`src/rtl/execute_mem_ldret_if.sv`:
```
// Load-return bus bundle: request issue, memory response and writeback result.
// Signal names keep their i_/o_ prefixes as seen from the tracker (slave) side.
interface execute_mem_ldret_if;
    logic        i_req_valid;
    logic        o_req_ready;
    logic [1:0]  i_req_addr;
    logic [1:0]  i_req_size;
    logic        i_req_signed;
    logic [5:0]  i_req_dst;
    logic        i_rsp_valid;
    logic        o_rsp_ready;
    logic [31:0] i_rsp_data;
    logic        o_wb_valid;
    logic        i_wb_ready;
    logic [31:0] o_wb_data;
    logic [5:0]  o_wb_dst;
    logic        o_wb_misalign;

    modport master (
        output i_req_valid, i_req_addr, i_req_size, i_req_signed, i_req_dst,
        output i_rsp_valid, i_rsp_data, i_wb_ready,
        input  o_req_ready, o_rsp_ready, o_wb_valid, o_wb_data, o_wb_dst, o_wb_misalign
    );

    modport slave (
        input  i_req_valid, i_req_addr, i_req_size, i_req_signed, i_req_dst,
        input  i_rsp_valid, i_rsp_data, i_wb_ready,
        output o_req_ready, o_rsp_ready, o_wb_valid, o_wb_data, o_wb_dst, o_wb_misalign
    );
endinterface

```
`src/rtl/execute_mem_ldret.sv`:
```
// In-order load tracker: remembers attributes of issued loads, then aligns and
// extends each returning memory word into a registered writeback result.
module execute_mem_ldret #(
    parameter int DEPTH = 4
) (
    input  logic               clk,
    input  logic               resetn,
    execute_mem_ldret_if.slave bus
);
    localparam int AW = (DEPTH > 1) ? $clog2(DEPTH) : 1;
    localparam int CW = AW + 1;
    localparam logic [CW-1:0] FULL = CW'(DEPTH);

    typedef struct packed {
        logic [1:0] addr;
        logic [1:0] size;
        logic       sgn;
        logic [5:0] dst;
    } entry_t;

    entry_t        entry_reg [DEPTH];
    logic [AW-1:0] wr_ptr_reg;
    logic [AW-1:0] rd_ptr_reg;
    logic [CW-1:0] count_reg;

    logic          wb_valid_reg;
    logic [31:0]   wb_data_reg;
    logic [5:0]    wb_dst_reg;
    logic          wb_misalign_reg;

    logic          req_ready;
    logic          rsp_ready;
    logic          push;
    logic          pop;
    entry_t        head;
    logic [7:0]    lane [4];
    logic [7:0]    byte_sel;
    logic [15:0]   half_sel;
    logic [31:0]   fmt_data_next;
    logic          fmt_mis_next;

    // Full is a hard stop: a pop in the same cycle does not make room.
    assign req_ready = (count_reg != FULL);
    assign rsp_ready = (count_reg != '0) && (!wb_valid_reg || bus.i_wb_ready);
    assign push      = bus.i_req_valid && req_ready;
    assign pop       = bus.i_rsp_valid && rsp_ready;
    assign head      = entry_reg[rd_ptr_reg];

    assign bus.o_req_ready   = req_ready;
    assign bus.o_rsp_ready   = rsp_ready;
    assign bus.o_wb_valid    = wb_valid_reg;
    assign bus.o_wb_data     = wb_data_reg;
    assign bus.o_wb_dst      = wb_dst_reg;
    assign bus.o_wb_misalign = wb_misalign_reg;

    for (genvar gi = 0; gi < 4; gi++) begin : g_lane
        assign lane[gi] = bus.i_rsp_data[8*gi +: 8];
    end

    assign byte_sel = lane[head.addr];
    assign half_sel = head.addr[1] ? {lane[3], lane[2]} : {lane[1], lane[0]};

    // Misaligned and reserved-size loads pass the raw word through untouched.
    always_comb begin
        fmt_data_next = bus.i_rsp_data;
        fmt_mis_next  = 1'b0;
        case (head.size)
            2'b00: fmt_data_next = {{24{head.sgn & byte_sel[7]}}, byte_sel};
            2'b01: begin
                if (head.addr[0]) fmt_mis_next = 1'b1;
                else              fmt_data_next = {{16{head.sgn & half_sel[15]}}, half_sel};
            end
            2'b10:   fmt_mis_next = (head.addr != 2'b00);
            default: fmt_mis_next = 1'b1;
        endcase
    end

    // Attribute storage carries no reset; an entry is only read after being written.
    always_ff @(posedge clk) begin
        if (push) begin
            entry_reg[wr_ptr_reg] <= '{addr: bus.i_req_addr, size: bus.i_req_size,
                                       sgn:  bus.i_req_signed, dst: bus.i_req_dst};
        end
    end

    always_ff @(posedge clk or negedge resetn) begin
        if (!resetn) begin
            wr_ptr_reg      <= '0;
            rd_ptr_reg      <= '0;
            count_reg       <= '0;
            wb_valid_reg    <= 1'b0;
            wb_data_reg     <= '0;
            wb_dst_reg      <= '0;
            wb_misalign_reg <= 1'b0;
        end else begin
            if (push) wr_ptr_reg <= wr_ptr_reg + 1'b1;
            if (pop)  rd_ptr_reg <= rd_ptr_reg + 1'b1;
            case ({push, pop})
                2'b10:   count_reg <= count_reg + 1'b1;
                2'b01:   count_reg <= count_reg - 1'b1;
                default: count_reg <= count_reg;
            endcase
            if (pop) begin
                wb_valid_reg    <= 1'b1;
                wb_data_reg     <= fmt_data_next;
                wb_dst_reg      <= head.dst;
                wb_misalign_reg <= fmt_mis_next;
            end else if (bus.i_wb_ready) begin
                wb_valid_reg    <= 1'b0;
            end
        end
    end
endmodule

```
`src/flat_wrapper.sv`:
```
// flat-port wrapper written by rule: the top's interface ports become plain ports
module execute_mem_ldret_flat 
#(
    parameter int DEPTH = 4
)
  (clk, resetn, bus_i_req_valid, bus_i_req_addr, bus_i_req_size, bus_i_req_signed, bus_i_req_dst, bus_i_rsp_valid, bus_i_rsp_data, bus_i_wb_ready, bus_o_req_ready, bus_o_rsp_ready, bus_o_wb_valid, bus_o_wb_data, bus_o_wb_dst, bus_o_wb_misalign);
  execute_mem_ldret_if bus_i ();
  input  logic clk;
  input  logic resetn;
  input wire logic [$bits(bus_i.i_req_valid)-1:0] bus_i_req_valid;
  input wire logic [$bits(bus_i.i_req_addr)-1:0] bus_i_req_addr;
  input wire logic [$bits(bus_i.i_req_size)-1:0] bus_i_req_size;
  input wire logic [$bits(bus_i.i_req_signed)-1:0] bus_i_req_signed;
  input wire logic [$bits(bus_i.i_req_dst)-1:0] bus_i_req_dst;
  input wire logic [$bits(bus_i.i_rsp_valid)-1:0] bus_i_rsp_valid;
  input wire logic [$bits(bus_i.i_rsp_data)-1:0] bus_i_rsp_data;
  input wire logic [$bits(bus_i.i_wb_ready)-1:0] bus_i_wb_ready;
  output wire logic [$bits(bus_i.o_req_ready)-1:0] bus_o_req_ready;
  output wire logic [$bits(bus_i.o_rsp_ready)-1:0] bus_o_rsp_ready;
  output wire logic [$bits(bus_i.o_wb_valid)-1:0] bus_o_wb_valid;
  output wire logic [$bits(bus_i.o_wb_data)-1:0] bus_o_wb_data;
  output wire logic [$bits(bus_i.o_wb_dst)-1:0] bus_o_wb_dst;
  output wire logic [$bits(bus_i.o_wb_misalign)-1:0] bus_o_wb_misalign;
  assign bus_i.i_req_valid = bus_i_req_valid;
  assign bus_i.i_req_addr = bus_i_req_addr;
  assign bus_i.i_req_size = bus_i_req_size;
  assign bus_i.i_req_signed = bus_i_req_signed;
  assign bus_i.i_req_dst = bus_i_req_dst;
  assign bus_i.i_rsp_valid = bus_i_rsp_valid;
  assign bus_i.i_rsp_data = bus_i_rsp_data;
  assign bus_i.i_wb_ready = bus_i_wb_ready;
  assign bus_o_req_ready = bus_i.o_req_ready;
  assign bus_o_rsp_ready = bus_i.o_rsp_ready;
  assign bus_o_wb_valid = bus_i.o_wb_valid;
  assign bus_o_wb_data = bus_i.o_wb_data;
  assign bus_o_wb_dst = bus_i.o_wb_dst;
  assign bus_o_wb_misalign = bus_i.o_wb_misalign;
  execute_mem_ldret #(.DEPTH(DEPTH)) u_core (.clk(clk), .resetn(resetn), .bus(bus_i));
endmodule
```
`config.mk`:
```
export PLATFORM = asap7
export DESIGN_NAME = execute_mem_ldret_flat
export DESIGN_NICKNAME = d
export VERILOG_FILES = /design/src/rtl/execute_mem_ldret_if.sv /design/src/rtl/execute_mem_ldret.sv /design/src/flat_wrapper.sv
export SDC_FILE = /design/constraint.sdc
export NUM_CORES = 1
export LEC_CHECK = 0
export ABC_AREA = 1
export BUFFER_PORTS_ARGS = -buffer_cell BUFx3_ASAP7_75t_R
export CORE_AREA = 1 1 12.7 12.9
export CORNER = TC
export DETAILED_ROUTE_END_ITERATION = 7
export DIE_AREA = 0 0 13.7 13.9
export GPL_ROUTABILITY_DRIVEN = 0
export GPL_TIMING_DRIVEN = 0
export PLACE_DENSITY = 0.87
export SKIP_LAST_GASP = 1
export SLEW_MARGIN = 20
export SYNTH_ARGS = -nofsm -noshare
export SYNTH_HDL_FRONTEND = slang
export SYNTH_SLANG_ARGS = --single-unit
```
`constraint.sdc`:
```
# times in ps, capacitances in fF
create_clock -name clk -period 690 [get_ports clk]
set_input_delay 69 -clock clk [delete_from_list [all_inputs] [get_ports clk]]
set_output_delay 69 -clock clk [all_outputs]
set_load 2 [all_outputs]
```
==> out/qor.yml, run 1 <==
cap_violations: 0
finClkSkew_ps: 5.52
holdPathEnd: "u_core.bus.o_wb_valid$_DFFE_PN0P_"
fp.dieH_microns: 13.9
cellPowerDensity_nw_per_um2: 12600
clock_latency_ps: 67
dp.cells: 853
syn_area_sq_um: 80.0
multiInputGateArea_sq_um: 42.3
grt_max_degree: 48
cts_resized: 0
clkSinkCount: 91
layout_setup_ws_ps: 316
hold_viol: 0
crit_path_start_kind: "register"
drc_errors: 0
cts_root_buffer: "BUFx4"
crit_path_end_kind: "register"
place_area_sq_um: 92.3
grt_pass1_vias: 5659
via_per_inst: 6.83
relSlewSlack_pct: 54.9
pre_cts_ws_ps: 322
fill_cells: 697
status: "finished, final reports clean"
post-route-min-period_ps: 374
synth_seq_area_share_pct: 38.3
cts_tree: "built"
antenna_cells: 0
ys_ff_latch: 91
final_util_pct: 69.8
vias: 5938
grtUsageTotal_pct: 11.2
drive_gt1_share_pct: 29.9
max_freq_ghz: 2.67
grt_remaining_overflow: 0
instances_no_fill: 869
crit_arrival_ps: 421
slew_violations: 0
whs_path_depth: 2
p_total_mw: 1.19
worstReg2RegEnd: "u_core.bus.o_wb_data[19]$_DFFE_PN0P_"
final_area_sq_um: 94.5
routed_wl_mm: 1.71
hold_path.class: "input pin to register"
hold-worst-slack_ps: 6.90
row_count: 43
cts_buffers: 9
first_pass_iters: 4
cp_cell_sequence: "INVx4 > BUFx12f > AOI21x1 > NAND2x2 > NAND2x2 > INVx5 > OAI21x1 > AOI21x1 > OAI21x1 > BUFx6f > OAI21x1"
largest_register_ffs: 44
cp.required_ps: 737
synth_cell_types: 30
setup_violations: 0
nNetsFinal: 826
coreArea_sq_um: 135
yosys_warnings: 1
max-vdd-ir-drop_mv: 3.99
area_growth_pct: 18.1
hpwl_mm: 1.33
reg2reg_from: "u_core.rd_ptr_reg[1]$_DFFE_PN0P_"
h-tree-depth: 3
io_pins: 90
hold_start: "bus_i_wb_ready"
finalCritPeriodShare_pct: 54.2
io_buffers: 89
avgSynthCellArea_sq_um: 0.127
path_class: "register to register"
worst_pin_slew_ps: 144
slowest_delay_ps: 85
die_x_microns: 13.7
p_leak_nw: 68.5
seq_area_sq_um: 30.6
start_util_pct: 59.1
synth_cells: 632
path_clk_slew_ps: 30
drtAntennaViolNets: 0
cts_setup_buffers: 0
r2r_slack_ps: 316
clockBufferDepth: 2
path_common_cell: "OAI21x1"
grt_pass1_wl_mm: 2.75
die-area_sq_um: 190
rsz0062_at_grt: "false"
first_iter_violations: 50
cts_hold_buf: 0
worstPathMaxFanout: 10
crit_slowest_cell: "DFFASRHQNx1"
wire_per_inst_microns: 1.97
tns_ps: 0
rr_worst_depth: 11
-- layout make-up --
type,instances,area share [%]
Multi-Input combinational cell,415,44.7
Sequential cell,91,32.4
Timing Repair Buffer,89,8.24
Inverter,91,4.37
Buffer,34,3.13
Tap cell,86,2.65
Tie cell,47,2.18
Clock buffer,11,1.27
Clock inverter,5,1.02
-- worst max-delay path, delay by kind of cell (launching register included) --
| family | cells | cell delay [ps] |
|---|---|---|
| flip-flops | 1 | 85 |
| buffers and inverters | 4 | 97 |
| AO/OA/AOI/OAI | 5 | 122 |
| AND/OR/NAND/NOR | 2 | 40 |
-- worst max-delay path by stage --
stage                                      from                                   end  slack [ps]  cells past startpoint
2_1_floorplan  u_core.rd_ptr_reg[1]$_DFFE_PN0P_  u_core.bus.o_wb_data[16]$_DFFE_PN0P_         354                     11
3_3_place_gp   u_core.rd_ptr_reg[1]$_DFFE_PN0P_  u_core.bus.o_wb_data[18]$_DFFE_PN0P_         320                     11
3_5_place_dp   u_core.rd_ptr_reg[1]$_DFFE_PN0P_  u_core.bus.o_wb_data[18]$_DFFE_PN0P_         322                     11
4_1_cts        u_core.rd_ptr_reg[1]$_DFFE_PN0P_  u_core.bus.o_wb_data[16]$_DFFE_PN0P_         320                     11
5_1_grt        u_core.rd_ptr_reg[1]$_DFFE_PN0P_  u_core.bus.o_wb_data[16]$_DFFE_PN0P_         306                     11
6_report       u_core.rd_ptr_reg[1]$_DFFE_PN0P_  u_core.bus.o_wb_data[19]$_DFFE_PN0P_         316                     11
-- logic make-up after synthesis --
family,count (synthesis),synth area share (%)
AOI/OAI and AO/OA,247,33.1
and+or+nand+nor,161,18.3
buffers and inverters,125,8.85
xor gates and xnor gates,7,1.40
DFF,91,38.3
other,1,0.0546
-- cells in the mapped netlist --
| cell type | count | area, sq um |
|---|---|---|
| INVx1 | 86 | 3.76 |
| AO21x1 | 80 | 7.00 |
| AOI21x1 | 65 | 7.58 |
| NAND2x1 | 65 | 5.69 |
| DFFASRHQNx1 | 47 | 17.8 |
| DFFHQNx1 | 44 | 12.8 |
| OAI21x1 | 42 | 4.90 |
| OA21x2 | 40 | 4.08 |
| NOR2x1 | 39 | 3.41 |
| AND2x2 | 32 | 2.80 |
| BUFx2 | 27 | 1.97 |
| AOI22x1 | 10 | 1.46 |
| OAI22x1 | 9 | 1.31 |
| NAND2x2 | 8 | 1.17 |
| AND3x1 | 7 | 0.612 |
| OR3x1 | 6 | 0.525 |
| XOR2x2 | 6 | 0.962 |
| BUFx6f | 3 | 0.437 |
| INVx2 | 3 | 0.175 |
| BUFx3 | 2 | 0.175 |
| OR2x2 | 2 | 0.175 |
| AO22x1 | 1 | 0.131 |
| BUFx12f | 1 | 0.262 |
| BUFx4f | 1 | 0.117 |
| INVx4 | 1 | 0.0875 |
| INVx5 | 1 | 0.102 |
| NOR2x2 | 1 | 0.146 |
| NOR3x1 | 1 | 0.160 |
| TIEHIx1 | 1 | 0.0437 |
| XNOR2x2 | 1 | 0.160 |
-- layout by cell type, fill, tap and decap left out, types with 2 or more instances in the layout --
cell | Yosys | final
INVx5 | 1 | 2
BUFx6f | 3 | 3
OR2x2 | 2 | 2
DFFHQNx1 | 44 | 44
XOR2x2 | 6 | 6
BUFx3 | 2 | 91
INVx1 | 86 | 86
NOR2x1 | 39 | 39
INVx2 | 3 | 3
NAND2x2 | 8 | 8
OAI21x1 | 42 | 42
TIEHIx1 | 1 | 47
OAI22x1 | 9 | 9
AOI22x1 | 10 | 10
DFFASRHQNx1 | 47 | 47
AND2x2 | 32 | 32
AND3x1 | 7 | 7
AOI21x1 | 65 | 65
NAND2x1 | 65 | 65
OA21x2 | 40 | 40
BUFx4 | 0 | 9
AO21x1 | 80 | 80
BUFx2 | 27 | 28
OR3x1 | 6 | 6
-- layer usage --
layer  track usage, %  routed length, microns  share of wire, %  up-vias
M1                  -                       -                 -     2299
M2               24.8                     580                34     3166
M3               23.6                     884                52      406
M4               2.28                     178                10       67
M5               3.65                      65               3.8        0
M6                  0                       0                 0        0
M7                  0                       0                 0        -
-- power by group --
part	leakage, nW	total [mW]	switching (mW)	internal, mW
combinational	48.0	0.768	0.445	0.324
clock	2.13	0.0949	0.0588	0.0361
sequential	18.4	0.330	0.0463	0.283
total	68.5	1.19	0.550	0.643
Note: power is estimated with default switching activity, not from simulation.
==> run 2: changes to the inputs <==
- CORE_AREA: 1 1 12.7 12.9 -> 1 1 12.9 13.1
- DIE_AREA: 0 0 13.7 13.9 -> 0 0 13.9 14.1
- PLACE_DENSITY: 0.87 -> 0.85
- clock period: 690 -> 380 ps (I/O delays scaled with it)
==> run 2 against run 1 <==
Combinational power is 85% higher. Sequential power grew 82%. Utilization fell by 1.3 points. Global-route usage shrank 0.069 points. Sequential share of layout area shrank 0.56 points. Fmax rose by 4.3%. Critical path type unchanged. Largest cell class unchanged. Largest power group unchanged.
==> out/qor.yml, run 2 (synthesized netlist as in run 1, its figures left out) <==
vias: 6117  # +3.0%
first_pass_iters: 3  # -1
rsz0062_at_grt: "false"
clock_latency_ps: 67  # about the same
finalCritPeriodShare_pct: 94.4  # +40 points
fp.dieH_microns: 14.1  # +1.4%
antenna_cells: 0  # unchanged
worstSetupEndpoint: "u_core.bus.o_wb_data[20]$_DFFE_PN0P_"
io_buffers: 89  # unchanged
relSlewSlack_pct: 54.5  # -0.45 points
routed_wl_mm: 1.73  # +1.0%
reg2reg_from: "u_core.rd_ptr_reg[1]$_DFFE_PN0P_"
path_class: "register to register"
tns_ps: 0  # unchanged
slew_violations: 0  # unchanged
clockBufferDepth: 2  # unchanged
pwr-share-comb_pct: 65.0  # +0.6 points
hpwl_mm: 1.32  # -0.45%
cts_tree: "built"
cellPowerDensity_nw_per_um2: 22700  # +80%
grt_remaining_overflow: 0  # unchanged
switchingPower_mw: 1.00  # +82%
max_freq_ghz: 2.79  # +4.3%
dp.cells: 855  # +0.23%
io_pins: 90  # unchanged
rr_worst_depth: 10  # -1
crit_slowest_cell: "DFFASRHQNx1"
via_per_inst: 6.83  # about the same
pre_cts_ws_ps: 11.9  # -310 ps
die_x_microns: 13.9  # +1.5%
r2r_slack_ps: 21  # -295 ps
cap_violations: 0  # unchanged
nNetsFinal: 851  # +3.0%
max-vdd-ir-drop_mv: 5.01  # +26%
p_leak_nw: 70.5  # +2.9%
post-route-min-period_ps: 359  # -15.4 ps
cp_cell_sequence: "INVx4 > BUFx12f > AOI21x1 > NAND2x2 > NAND2x2 > OAI21x1 > NOR2x1 > OAI21x1 > BUFx6f > OAI21x1"
cts_root_buffer: "BUFx4"
coreArea_sq_um: 140  # +3.7%
worst_pin_slew_ps: 146  # +1.43 ps
largest_register_ffs: 44  # unchanged
wire_per_inst_microns: 1.93  # -2.0%
drtAntennaViolNets: 0  # unchanged
h-tree-depth: 3  # unchanged
cts_buffers: 9  # unchanged
drive_gt1_share_pct: 32.1  # +2.2 points
instances_no_fill: 896  # +3.1%
start_util_pct: 57.0  # -2.1 points
path_common_cell: "OAI21x1"
drc_errors: 0  # unchanged
clkSinkCount: 91  # unchanged
path_clk_slew_ps: 29  # about the same
crit_path_start_kind: "register"
hold_path.class: "input pin to async pin"
grt_max_degree: 48  # unchanged
crit_path_end_kind: "register"
p_int_mw: 1.18  # +83%
grtUsageTotal_pct: 11.1  # -0.069 points
area_growth_pct: 20.1
seq_power_share_pct: 27.5  # about the same
cts_resized: 0  # unchanged
grt_pass1_vias: 5795  # +2.4%
layout_setup_ws_ps: 21.4  # -295 ps
worstPathMaxFanout: 10  # unchanged
crit_arrival_ps: 404  # -17 ps
cp.required_ps: 426  # -311 ps
pwr-share-clk_pct: 7.5  # -0.5 points
first_iter_violations: 132  # +160%
final_common_cell: "BUFx3"
setup_violations: 0  # unchanged
hold_viol: 0  # unchanged
finClkSkew_ps: 5.21  # -0.306 ps
grt_pass1_wl_mm: 2.80  # +1.5%
status: "finished, final reports clean"
switching_share_pct: 45.9  # -0.16 points
startpoint: "u_core.rd_ptr_reg[1]$_DFFE_PN0P_"
row_count: 44  # +2.3%
die-area_sq_um: 196  # +2.9%
worstReg2RegEnd: "u_core.bus.o_wb_data[20]$_DFFE_PN0P_"
slowest_delay_ps: 82  # -3 ps
layout_common_cells: "BUFx3, INVx1, AO21x1"
==> run 2: metrics by stage <==
stage          hold WS [ps]  utilization (%)  instance area, sq um  total power, mW
2_1_floorplan          16.8                -                  82.1             1.75
5_1_grt                2.94             68.5                  96.2             2.26
6_report               3.51             68.5                  96.2             2.18
3_3_place_gp           51.3             65.8                  92.4             1.98
4_1_cts                3.59             68.2                  95.8             2.16
3_5_place_dp           51.9             65.8                  92.4             2.00
==> run 2: worst min-delay path by stage <==
stage | startpoint | end | slack (ps)
after floorplan | resetn | u_core.bus.o_wb_data[0]$_DFFE_PN0P_ | 17
after global placement | bus_i_wb_ready | u_core.bus.o_wb_valid$_DFFE_PN0P_ | 51
after detailed placement | bus_i_wb_ready | u_core.bus.o_wb_valid$_DFFE_PN0P_ | 52
after CTS | bus_i_rsp_data[17] | u_core.bus.o_wb_data[17]$_DFFE_PN0P_ | 4
after global routing | bus_i_rsp_data[16] | u_core.bus.o_wb_data[16]$_DFFE_PN0P_ | 3
final | resetn | u_core.bus.o_wb_data[5]$_DFFE_PN0P_ | 4
==> run 2: what timing repair did <==
action,CTS,global route
endpoints found under the setup margin,0,2
endpoints found under the hold margin,85,0
setup buffers,0,4
hold buffers,21,0
==> run 2: per-layer routing <==
layer	GRT usage, %	up-vias	routed length (microns)
M1	-	2349	-
M2	24.6	3258	596
M3	23.5	431	867
M4	2.21	79	188
M5	3.49	0	73
M6	0	0	0
M7	0	-	0
==> run 2: cell type report <==
class                           count  area, sq um
Buffer                             34         2.96
Clock inverter                      4        0.598
Fill cell                         723         44.3
Sequential cell                    91         30.6
Tie cell                           47         2.06
Tap cell                           88         2.57
Timing Repair Buffer              114         9.72
Clock buffer                       12         1.22
Multi-Input combinational cell    415         42.3
Inverter                           91         4.13
==> run 2: critical path: cells and delay by family (launching register included) <==
family / cells / cell delay, ps
AO/OA/AOI/OAI: 4 / 89
buffers and inverters: 3 / 75
flip-flops: 1 / 82
AND/OR/NAND/NOR: 3 / 87
==> run 2: power groups by stage <==
stage | logic [mW] | registers (mW) | clock network (mW)
floorplan | 1.15 | 0.600 | 0
global placement | 1.37 | 0.608 | 0
detailed placement | 1.39 | 0.612 | 0
CTS | 1.40 | 0.600 | 0.165
global route | 1.48 | 0.607 | 0.172
finish | 1.42 | 0.599 | 0.164
==> run 3: changes to the inputs <==
- ABC_AREA: 1 -> unset
- CORE_AREA: 1 1 12.9 13.1 -> 1 1 12.4 12.6
- DIE_AREA: 0 0 13.9 14.1 -> 0 0 13.4 13.6
==> run 3 against run 2 <==
Clock skew grew 0.67 ps. Routed wire length down 6.3%. Via count fell by 7.9%. Largest cell class unchanged. Utilization about the same. Synthesized cell count shrank 16%. Fmax down 0.53%. Combinational power is 16% lower. Sequential share of layout area up 2.9 points. Largest power group unchanged. Cell count decreased by 13%. Global-route usage is 0.23 points lower.
==> out/qor.yml, run 3 <==
switchingPower_mw: 0.779  # -22%
die_x_microns: 13.4  # -3.6%
slew_violations: 0  # unchanged
syn_area_sq_um: 73.1  # -8.6%
tns_ps: 0  # unchanged
largest_register_ffs: 44  # unchanged
pre_cts_ws_ps: 25.6  # +13.7 ps
drc_errors: 0  # unchanged
layout_common_cells: "BUFx3, AO21x1, INVx1"
max_freq_ghz: 2.77  # -0.53%
pwr-share-clk_pct: 8.0  # +0.5 points
crit_slowest_cell: "DFFASRHQNx1"
die-area_sq_um: 182  # -7.0%
yosysTopAreaCell: "DFFASRHQNx1"
reg2reg_from: "u_core.rd_ptr_reg[1]$_DFFE_PN0P_"
h-tree-depth: 3  # unchanged
clkSinkCount: 91  # unchanged
p_total_mw: 1.96  # -10%
hpwl_mm: 1.21  # -8.0%
worstPathMaxFanout: 10  # unchanged
cellPowerDensity_nw_per_um2: 22200  # -1.9%
layout_setup_ws_ps: 19.5  # -1.93 ps
hold_path.class: "input pin to async pin"
first_iter_violations: 168  # +27%
ys_ff_latch: 91  # unchanged
grt_remaining_overflow: 0  # unchanged
p_leak_nw: 63.6  # -9.8%
post-route-min-period_ps: 361  # +1.93 ps
cp_top_family: "compound AO/OA/AOI/OAI gates"
routed_wl_mm: 1.62  # -6.3%
crit_path_end_kind: "register"
final_common_cell: "BUFx3"
async_flop_share_pct: 51.6  # unchanged
clockBufferDepth: 2  # unchanged
max-vdd-ir-drop_mv: 6.76  # +35%
status: "finished, final reports clean"
fp.dieH_microns: 13.6  # -3.5%
drive_gt1_share_pct: 39.2  # +7.2 points
grt_max_degree: 48  # unchanged
cts_buffers: 9  # unchanged
avgSynthCellArea_sq_um: 0.137  # +8.6%
drtAntennaViolNets: 0  # unchanged
antenna_cells: 0  # unchanged
path_class: "register to register"
start_util_pct: 56.9  # -0.092 points
clock_latency_ps: 67  # about the same
cap_violations: 0  # unchanged
finalCritPeriodShare_pct: 94.9  # +0.51 points
relSlewSlack_pct: 52.0  # -2.5 points
synth_cells: 532  # -16%
synth_cell_types: 31  # +3.3%
cts_resized: 0  # unchanged
netlist.area_leader.share_pct: 24.4  # +2.1 points
crit_arrival_ps: 420  # +16 ps
hold_viol: 0  # unchanged
hold-worst-slack_ps: 0.262  # -3.25 ps
synthTopCellsByCount: "AO21x1, INVx1, DFFASRHQNx1"
grtUsageTotal_pct: 10.9  # -0.23 points
cts_root_buffer: "BUFx4"
wire_per_inst_microns: 2.07  # +7.6%
setup_violations: 0  # unchanged
final_util_pct: 68.5  # about the same
first_pass_iters: 4  # +1
yosys_warnings: 1  # unchanged
rsz0062_at_grt: "false"
nNetsFinal: 739  # -13%
synth_seq_area_share_pct: 41.9  # +3.6 points
grt_pass1_vias: 5090  # -12%
slowest_delay_ps: 81  # about the same
cp_num_buf_inv: 3  # unchanged
io_pins: 90  # unchanged
synthMostInstantiatedCell: "AO21x1"
vias: 5635  # -7.9%
worst_pin_slew_ps: 154  # +7.99 ps
area_growth_pct: 20.4
row_count: 42  # -4.5%
seq_power_share_pct: 31.2  # +3.7 points
cp.required_ps: 439  # +14 ps
startpoint: "u_core.rd_ptr_reg[1]$_DFFE_PN0P_"
cts_hold_buf: 14  # -33%
coreArea_sq_um: 129  # -8.5%
crit_path_start_kind: "register"
path_clk_slew_ps: 31  # about the same
io_buffers: 88  # -1.1%
fill_cells: 697  # -3.6%
ys.flop_type: "DFFASRHQNx1"
cp_cell_sequence: "INVx3 > BUFx6f > AOI211x1 > OA211x2 > OA211x2 > OA31x2 > BUFx6f > AO221x1"
p_int_mw: 1.18  # about the same
cts_tree: "built"
pwr-share-comb_pct: 60.8  # -4.2 points
switching_share_pct: 39.8  # -6.1 points
via_per_inst: 7.22  # +5.8%
finClkSkew_ps: 5.89  # +0.675 ps
cts_setup_buffers: 0  # unchanged
grt_pass1_wl_mm: 2.50  # -11%
synthTopCellsByArea: "DFFASRHQNx1, DFFHQNx1, AO21x1"
==> run 3: cell types whose count changed in the layout (fill, tap and decap cells not counted), sizes merged, moves of 20 or more <==
cell,delta
NAND2,-51
AND3,+26
OAI21,-40
AO221,+20
OA211,+28
INV,-34
AOI21,-60
==> run 3: per-layer routing <==
layer	wire length, microns	part of all wire (%)	track usage, %	vias to the layer above
M1	-	-	-	2139
M2	543	34	22.5	3051
M3	865	54	24.9	373
M4	148	9.2	2.50	72
M5	59	3.7	2.54	0
M6	0	0	0	0
M7	0	0	0	-
==> run 3: worst paths after layout <==
path,slack (ps),endpoint,cells after the start
hold / removal,0.3,u_core.bus.o_wb_dst[1]$_DFFE_PN0P_,2
setup reg to reg,19,u_core.bus.o_wb_data[31]$_DFFE_PN0P_,8
hold reg to reg,60,u_core.bus.o_wb_valid$_DFFE_PN0P_,1
max in group asynchronous,336,u_core.bus.o_wb_data[30]$_DFFE_PN0P_,2
min in group clk,6,u_core.entry_reg[3][1]$_DFFE_PP_,3
setup / recovery,19,u_core.bus.o_wb_data[31]$_DFFE_PN0P_,8
==> run 3: area by class of cell <==
cell class | count | area, sq um | area share [%]
buffer | 39 | 3.09 | 3.51
clock buffer | 11 | 1.06 | 1.21
clock inverter | 5 | 0.685 | 0.778
inverter | 56 | 2.49 | 2.83
multi-input combinational | 345 | 36.9 | 41.9
sequential | 91 | 30.6 | 34.8
tap | 84 | 2.45 | 2.78
tie | 47 | 2.06 | 2.33
timing repair buffer | 102 | 8.72 | 9.90
==> run 3: cell families (layout without fill, tap and decap cells) <==
group,Yosys count,count (layout),share of synthesized area [%]
AOI/OAI and AO/OA,191,191,31.1
xor gates and xnor gates,7,7,1.53
buffers and inverters,95,213,7.63
DFF,91,91,41.9
other,1,47,0.0598
and+or+nand+nor,147,147,17.8
==> run 3: stage by stage <==
step	cells	cell area, sq um
floorplan	578	75.2
global placement	750	85.3
detailed placement	750	85.3
CTS	780	88.1
global route	780	88.1
finish	780	88.1
==> run 3: power by group through the flow <==
stage,registers (mW),clock network (mW),logic (mW)
2_1_floorplan,0.613,0,0.959
3_3_place_gp,0.620,0,1.16
3_5_place_dp,0.623,0,1.18
4_1_cts,0.611,0.157,1.19
5_1_grt,0.619,0.165,1.24
6_report,0.611,0.157,1.19
